[src/rtl/i_decode.sv]
// RV32I instruction-decode stage: 32-entry register file, immediate and control
// decode, and the registered ID pipeline outputs with stall/flush handling.
module i_decode #(
  parameter int unsigned DATA_WIDTH = 32,
  parameter int unsigned ADDR_WIDTH = 32,
  parameter int unsigned REG_COUNT  = 32
) (
  input  logic                  i_clk,
  input  logic                  i_reset,
  input  logic                  i_stall,
  input  logic                  i_flush,
  input  logic [31:0]           i_IF_instr,
  input  logic [ADDR_WIDTH-1:0] i_IF_program_cntr,
  input  logic [ADDR_WIDTH-1:0] i_IF_program_cntr_next,
  input  logic                  i_WB_reg_wr_en,
  input  logic [4:0]            i_WB_rd_addr,
  input  logic [DATA_WIDTH-1:0] i_WB_rd_data,
  output logic [DATA_WIDTH-1:0] o_ID_rs1_data,
  output logic [DATA_WIDTH-1:0] o_ID_rs2_data,
  output logic [4:0]            o_ID_rs1_addr,
  output logic [4:0]            o_ID_rs2_addr,
  output logic [4:0]            o_ID_rd_addr,
  output logic [DATA_WIDTH-1:0] o_ID_imm,
  output logic [3:0]            o_ID_alu_ctrl,
  output logic                  o_ID_alu_src_a,
  output logic                  o_ID_alu_src_b,
  output logic                  o_ID_reg_wr_en,
  output logic                  o_ID_mem_rd_en,
  output logic                  o_ID_mem_wr_en,
  output logic                  o_ID_branch,
  output logic                  o_ID_jump,
  output logic                  o_ID_illegal,
  output logic [1:0]            o_ID_result_sel,
  output logic [2:0]            o_ID_funct3,
  output logic [ADDR_WIDTH-1:0] o_ID_program_cntr,
  output logic [ADDR_WIDTH-1:0] o_ID_program_cntr_next
);

  localparam logic [6:0] OP_R      = 7'b0110011;
  localparam logic [6:0] OP_IALU   = 7'b0010011;
  localparam logic [6:0] OP_LOAD   = 7'b0000011;
  localparam logic [6:0] OP_STORE  = 7'b0100011;
  localparam logic [6:0] OP_BRANCH = 7'b1100011;
  localparam logic [6:0] OP_JAL    = 7'b1101111;
  localparam logic [6:0] OP_JALR   = 7'b1100111;
  localparam logic [6:0] OP_LUI    = 7'b0110111;
  localparam logic [6:0] OP_AUIPC  = 7'b0010111;

  localparam logic [3:0] ALU_ADD    = 4'd0;
  localparam logic [3:0] ALU_SUB    = 4'd1;
  localparam logic [3:0] ALU_SLL    = 4'd2;
  localparam logic [3:0] ALU_SLT    = 4'd3;
  localparam logic [3:0] ALU_SLTU   = 4'd4;
  localparam logic [3:0] ALU_XOR    = 4'd5;
  localparam logic [3:0] ALU_SRL    = 4'd6;
  localparam logic [3:0] ALU_SRA    = 4'd7;
  localparam logic [3:0] ALU_OR     = 4'd8;
  localparam logic [3:0] ALU_AND    = 4'd9;
  localparam logic [3:0] ALU_PASS_B = 4'd10;

  typedef struct packed {
    logic [DATA_WIDTH-1:0] rs1_data;
    logic [DATA_WIDTH-1:0] rs2_data;
    logic [4:0]            rs1_addr;
    logic [4:0]            rs2_addr;
    logic [4:0]            rd_addr;
    logic [DATA_WIDTH-1:0] imm;
    logic [3:0]            alu_ctrl;
    logic                  alu_src_a;
    logic                  alu_src_b;
    logic                  reg_wr_en;
    logic                  mem_rd_en;
    logic                  mem_wr_en;
    logic                  branch;
    logic                  jump;
    logic                  illegal;
    logic [1:0]            result_sel;
    logic [2:0]            funct3;
    logic [ADDR_WIDTH-1:0] pc;
    logic [ADDR_WIDTH-1:0] pc_next;
  } id_t;

  function automatic logic [3:0] alu_op(input logic [2:0] f3, input logic alt);
    case (f3)
      3'b000:  alu_op = alt ? ALU_SUB : ALU_ADD;
      3'b001:  alu_op = ALU_SLL;
      3'b010:  alu_op = ALU_SLT;
      3'b011:  alu_op = ALU_SLTU;
      3'b100:  alu_op = ALU_XOR;
      3'b101:  alu_op = alt ? ALU_SRA : ALU_SRL;
      3'b110:  alu_op = ALU_OR;
      default: alu_op = ALU_AND;
    endcase
  endfunction

  logic [DATA_WIDTH-1:0] regs [REG_COUNT];
  logic [6:0]            opcode;
  logic [4:0]            rs1_a, rs2_a, rd_a;
  logic [2:0]            funct3;
  logic                  wb_wr;
  logic [DATA_WIDTH-1:0] rs1_rd, rs2_rd;
  logic [31:0]           imm32;
  logic                  wr, illegal;
  id_t                   dec, nxt, q;

  assign opcode = i_IF_instr[6:0];
  assign rd_a   = i_IF_instr[11:7];
  assign funct3 = i_IF_instr[14:12];
  assign rs1_a  = i_IF_instr[19:15];
  assign rs2_a  = i_IF_instr[24:20];
  assign wb_wr  = i_WB_reg_wr_en && (i_WB_rd_addr != 5'd0);

  // Register file; x0 is never written.
  always_ff @(posedge i_clk or posedge i_reset) begin
    if (i_reset) begin
      for (int i = 0; i < REG_COUNT; i++) regs[i] <= '0;
    end else if (wb_wr) begin
      regs[i_WB_rd_addr] <= i_WB_rd_data;
    end
  end

  // Read ports with write-through bypass from the WB port.
  always_comb begin
    rs1_rd = '0;
    rs2_rd = '0;
    if (rs1_a != 5'd0) rs1_rd = (wb_wr && i_WB_rd_addr == rs1_a) ? i_WB_rd_data : regs[rs1_a];
    if (rs2_a != 5'd0) rs2_rd = (wb_wr && i_WB_rd_addr == rs2_a) ? i_WB_rd_data : regs[rs2_a];
  end

  always_comb begin
    dec          = '0;
    imm32        = '0;
    wr           = 1'b0;
    illegal      = 1'b0;
    dec.rs1_data = rs1_rd;
    dec.rs2_data = rs2_rd;
    dec.rs1_addr = rs1_a;
    dec.rs2_addr = rs2_a;
    dec.funct3   = funct3;
    dec.pc       = i_IF_program_cntr;
    dec.pc_next  = i_IF_program_cntr_next;
    dec.alu_ctrl = ALU_ADD;
    case (opcode)
      OP_R: begin
        dec.alu_ctrl = alu_op(funct3, i_IF_instr[30]);
        wr = 1'b1;
      end
      OP_IALU: begin
        dec.alu_ctrl  = alu_op(funct3, (funct3 == 3'b101) && i_IF_instr[30]);
        dec.alu_src_b = 1'b1;
        wr = 1'b1;
        imm32 = {{20{i_IF_instr[31]}}, i_IF_instr[31:20]};
      end
      OP_LOAD: begin
        dec.alu_src_b  = 1'b1;
        dec.mem_rd_en  = 1'b1;
        dec.result_sel = 2'b01;
        wr = 1'b1;
        imm32 = {{20{i_IF_instr[31]}}, i_IF_instr[31:20]};
      end
      OP_STORE: begin
        dec.alu_src_b = 1'b1;
        dec.mem_wr_en = 1'b1;
        imm32 = {{20{i_IF_instr[31]}}, i_IF_instr[31:25], i_IF_instr[11:7]};
      end
      OP_BRANCH: begin
        dec.alu_ctrl = ALU_SUB;
        dec.branch   = 1'b1;
        imm32 = {{19{i_IF_instr[31]}}, i_IF_instr[31], i_IF_instr[7], i_IF_instr[30:25],
                 i_IF_instr[11:8], 1'b0};
      end
      OP_JAL: begin
        dec.alu_src_a  = 1'b1;
        dec.alu_src_b  = 1'b1;
        dec.jump       = 1'b1;
        dec.result_sel = 2'b10;
        wr = 1'b1;
        imm32 = {{11{i_IF_instr[31]}}, i_IF_instr[31], i_IF_instr[19:12], i_IF_instr[20],
                 i_IF_instr[30:21], 1'b0};
      end
      OP_JALR: begin
        dec.alu_src_b  = 1'b1;
        dec.jump       = 1'b1;
        dec.result_sel = 2'b10;
        wr = 1'b1;
        imm32 = {{20{i_IF_instr[31]}}, i_IF_instr[31:20]};
      end
      OP_LUI: begin
        dec.alu_ctrl  = ALU_PASS_B;
        dec.alu_src_b = 1'b1;
        wr = 1'b1;
        imm32 = {i_IF_instr[31:12], 12'b0};
      end
      OP_AUIPC: begin
        dec.alu_src_a = 1'b1;
        dec.alu_src_b = 1'b1;
        wr = 1'b1;
        imm32 = {i_IF_instr[31:12], 12'b0};
      end
      default: illegal = 1'b1;
    endcase
    dec.imm       = DATA_WIDTH'($signed(imm32));
    dec.reg_wr_en = wr && (rd_a != 5'd0);
    dec.rd_addr   = dec.reg_wr_en ? rd_a : 5'd0;
    // Unknown opcode: bubble that still carries its PC for trap handling.
    if (illegal) begin
      dec         = '0;
      dec.illegal = 1'b1;
      dec.pc      = i_IF_program_cntr;
      dec.pc_next = i_IF_program_cntr_next;
    end
  end

  // Flush beats stall; a stalled entry still tracks WB writes to its sources.
  always_comb begin
    nxt = dec;
    if (i_flush) begin
      nxt = '0;
    end else if (i_stall) begin
      nxt = q;
      if (wb_wr && i_WB_rd_addr == q.rs1_addr) nxt.rs1_data = i_WB_rd_data;
      if (wb_wr && i_WB_rd_addr == q.rs2_addr) nxt.rs2_data = i_WB_rd_data;
    end
  end

  always_ff @(posedge i_clk or posedge i_reset) begin
    if (i_reset) q <= '0;
    else         q <= nxt;
  end

  assign o_ID_rs1_data          = q.rs1_data;
  assign o_ID_rs2_data          = q.rs2_data;
  assign o_ID_rs1_addr          = q.rs1_addr;
  assign o_ID_rs2_addr          = q.rs2_addr;
  assign o_ID_rd_addr           = q.rd_addr;
  assign o_ID_imm               = q.imm;
  assign o_ID_alu_ctrl          = q.alu_ctrl;
  assign o_ID_alu_src_a         = q.alu_src_a;
  assign o_ID_alu_src_b         = q.alu_src_b;
  assign o_ID_reg_wr_en         = q.reg_wr_en;
  assign o_ID_mem_rd_en         = q.mem_rd_en;
  assign o_ID_mem_wr_en         = q.mem_wr_en;
  assign o_ID_branch            = q.branch;
  assign o_ID_jump              = q.jump;
  assign o_ID_illegal           = q.illegal;
  assign o_ID_result_sel        = q.result_sel;
  assign o_ID_funct3            = q.funct3;
  assign o_ID_program_cntr      = q.pc;
  assign o_ID_program_cntr_next = q.pc_next;

endmodule

[config.mk]
export PLATFORM = asap7
export DESIGN_NAME = i_decode
export DESIGN_NICKNAME = d
export VERILOG_FILES = /design/src/rtl/i_decode.sv
export SDC_FILE = /design/constraint.sdc
export NUM_CORES = 2
export LEC_CHECK = 0
export BUFFER_PORTS_ARGS = -buffer_cell BUFx2_ASAP7_75t_R
export CAP_MARGIN = 30
export CORE_MARGIN = 2
export CORE_UTILIZATION = 40
export CORNER = TC
export CTS_BUF_LIST = BUFx16f_ASAP7_75t_R
export DETAILED_ROUTE_END_ITERATION = 12
export GPL_TIMING_DRIVEN = 0
export HOLD_SLACK_MARGIN = 8.0
export PLACE_DENSITY_LB_ADDON = 0.12
export SLEW_MARGIN = 40
export SYNTH_ARGS = -nofsm -noshare
export SYNTH_HDL_FRONTEND = slang
export SYNTH_SLANG_ARGS = --single-unit
export TNS_END_PERCENT = 50
[constraint.sdc]
# times in ps, capacitances in fF
create_clock -name i_clk -period 10060 [get_ports i_clk]
set_input_delay 2012 -clock i_clk [delete_from_list [all_inputs] [get_ports i_clk]]
set_output_delay 2012 -clock i_clk [all_outputs]
set_load 1 [all_outputs]
==> flow_summary.yaml <==
status:
  status: "finished, final reports clean"
timing:
  min_period_over_period: 0.238
  period_needed_ps: 2395
  drv_slew: 0
  maxSlewHeadroom: 0.513
  setup_tns_ps: 0
  max_freq_mhz: 417
  finalHoldViolations: 0
  grt_setup_unrepaired: "false"
  tightest_slew_ps: 156
  skew_ps: 17.7
  finalSetupViolations: 0
hold_path:
  holdPathEnd: "o_ID_imm[24]$_DFFE_PP0P_"
  min_path_type: "reg -> reg"
  hp-start: "o_ID_imm[24]$_DFFE_PP0P_"
  holdPathStages: 1
clock_network:
  cts-hold-fix-buffers: 0
  cts_setup_buffers: 0
  clockRootBuffer: "BUFx16f"
  cts_resized: 0
  clockBufferDepth: 3
  cts_tree: "done"
  clock-sinks: 1182
  cts_max_level: 3
  cts.clk_slew.worst_paths_ps: 16
  cts_buffers: 73
  clk_latency_ps: 112
critical_path:
  reg2reg_slack_ps: 9702
  ff2ff_path_depth: 8
  critPathLaunchType: "primary input"
  slowest_delay_ps: 74
  critPathRequiredTime_ps: 10149
  r2r-end: "o_ID_rs1_data[11]$_DFFE_PP0P_"
  arrival_ps: 2484
  critPathCaptureType: "flop"
  crit_start: "i_IF_instr[17]"
  slowest_stage: "BUFx2"
  crit_chain: "BUFx2 -> INVx1 -> BUFx2 -> BUFx2 -> OR3x1 -> AND3x1 -> OR3x1 -> OA211x2 -> OR3x1"
  crit_type: "in -> reg"
  r2r-start: "o_ID_rs1_addr[4]$_DFFE_PP0P_"
  crit_fanout: 10
  path_buf_inv: 4
  path_delay_family: "buffers and inverters"
die:
  initial_core_util: 0.404
  die_h_um: 55.7
  io_pins: 330
  core_mm2: 0.00265
  fp-row-count: 190
  dieArea_mm2: 0.00310
  die_x_um: 55.7
global_route:
  m4_usage: 0.158
  busiest_layer: "M2"
  gr-usage-all-layers: 0.209
  first_global_vias: 77820
  gr-total-overflow: 0
  m2_usage: 0.421
  grt_pass1_wl_um: 71100
  grt_use_m3: 0.370
  grt_max_degree: 37
drt:
  drt-total-wl_um: 56800
  via_per_inst: 9.93
  vias: 102598
  drt_first_pass_iters: 6
  post-route-drc-count: 0
  wl_per_cell_um: 5.50
  ant_nets: 0
  first_iter_violations: 3387
power_and_ir_drop:
  power.internal_mw: 0.281
  p_clk_frac: 0.249
  swShare: 0.360
  switching_power_mw: 0.158
  leakagePower_nw: 874
  powerDensity_mw_per_mm2: 366
  p_seq_frac: 0.410
  ir_drop_mv: 0.189
  comb_power_share: 0.341
final_layout:
  mostFrequentLayoutCell: "NAND2x1"
  stdcell_area_mm2: 0.00120
  syn2layout_area_growth_pct: 12.4
  fin_nets: 9839
  fin_util: 0.454
  antenna_cells: 0
  layout-drive-gt1-share: 0.365
  fillers: 14088
  most-common-layout-cells: "NAND2x1 (1370), DFFASRHQNx1 (1182), TIEHIx1 (1182)"
synthesis:
  synth_cell_types: 41
  synth-seq-cells: 1182
  syn_avg_cell_area_um2: 0.132
  netlist_instances: 8090
  synth_ff_type: "DFFASRHQNx1"
  synthArstFlopShare: 1.00
  yosysSeqAreaShare: 0.419
  ys_warn_count: 1
  syn_area_mm2: 0.00107
placed_design:
  gp_congestion: 0.776
  hpwl_um: 43000
  place_area_mm2: 0.00117
  port_buffers: 316
flow_run:
  maxCapViolCount: 0
metrics by stage:
step           hold slack (ps)  worst slack, ps  cells  power, mW
6_report                  57.0             7665  10329      0.440
5_1_grt                   58.7             7702  10329      0.445
4_1_cts                   56.9             7726  10329      0.432
3_5_place_dp              57.4             7614  10198      0.326
3_3_place_gp              57.4             3374  10159      0.336
2_1_floorplan             55.1             4723   9271      0.299
state kept, by name, summed over array words and instances (netlist names), 3 cells and up:
signal and flops:
o_ID_alu_ctrl 4, o_ID_funct3 3, o_ID_imm 32, o_ID_program_cntr 32, o_ID_program_cntr_next 32, o_ID_rd_addr 5
o_ID_rs1_addr 5, o_ID_rs1_data 32, o_ID_rs2_addr 5, o_ID_rs2_data 32, regs 992
how the worst max path moves through the flow:
stage	end	slack, ps	depth (start not counted)
after floorplan	o_ID_alu_ctrl[0]$_DFFE_PP0P_	4723	1
after global placement	regs[361]$_DFFE_PP0P_	3374	2
after detailed placement	o_ID_rs1_data[25]$_DFFE_PP0P_	7614	9
after CTS	o_ID_rs1_data[14]$_DFFE_PP0P_	7726	9
after global routing	o_ID_rs1_data[25]$_DFFE_PP0P_	7702	9
final	o_ID_rs1_data[14]$_DFFE_PP0P_	7665	9
power by group through the flow:
stage	logic [mW]	registers (mW)	clock network [mW]
detailed placement	0.144	0.182	0
global route	0.151	0.181	0.112
CTS	0.144	0.179	0.108
floorplan	0.114	0.185	0
finish	0.150	0.180	0.110
global placement	0.141	0.195	0
synth_stat cells (all sizes together), types with 5 or more instances:
master / count / area [um^2]
OA21: 1109 / 113
NAND2: 1371 / 120
OAI22: 15 / 2.19
BUF: 807 / 61.4
OAI21: 37 / 4.32
XOR2: 8 / 1.28
AOI22: 117 / 17.1
AO21: 812 / 71.0
AND4: 8 / 0.816
AO32: 125 / 14.6
OR2: 16 / 1.40
INV: 733 / 32.1
OR5: 5 / 0.583
AND3: 140 / 12.2
AO221: 43 / 6.27
OR3: 253 / 22.1
DFFASRHQN: 1182 / 448
OR4: 52 / 5.32
OA211: 642 / 74.9
AOI211: 19 / 3.32
XNOR2: 12 / 1.92
AO22: 26 / 3.41
NOR2: 60 / 5.25
OA222: 15 / 2.62
AND2: 459 / 40.2
AOI21: 12 / 1.40
AOI221: 5 / 1.02
logic make-up after synthesis:
kind of cell,share of synthesized area
AND/OR/NAND/NOR,0.195
XOR/XNOR,0.00300
AO/OA/AOI/OAI,0.296
flip-flops,0.419
buffers and inverters,0.0875
other,0.0000409
metal layers:
layer	part of all wire	routed length (um)
M2	0.29	16300
M3	0.42	23700
M5	0.075	4290
M6	0.0047	266
M7	0.00016	9
M4	0.22	12300
layout make-up:
class / instances / area (um^2) / area share
Multi-Input combinational cell: 5367 / 527 / 0.439
Sequential cell: 1182 / 448 / 0.373
Buffer: 807 / 61.4 / 0.0511
Tie cell: 1182 / 51.7 / 0.0430
Timing Repair Buffer: 355 / 35.5 / 0.0296
Inverter: 733 / 32.1 / 0.0267
Clock buffer: 74 / 23.7 / 0.0198
Tap cell: 572 / 16.7 / 0.0139
Clock inverter: 57 / 4.90 / 0.00408
Note: power is estimated with default switching activity, not from simulation.
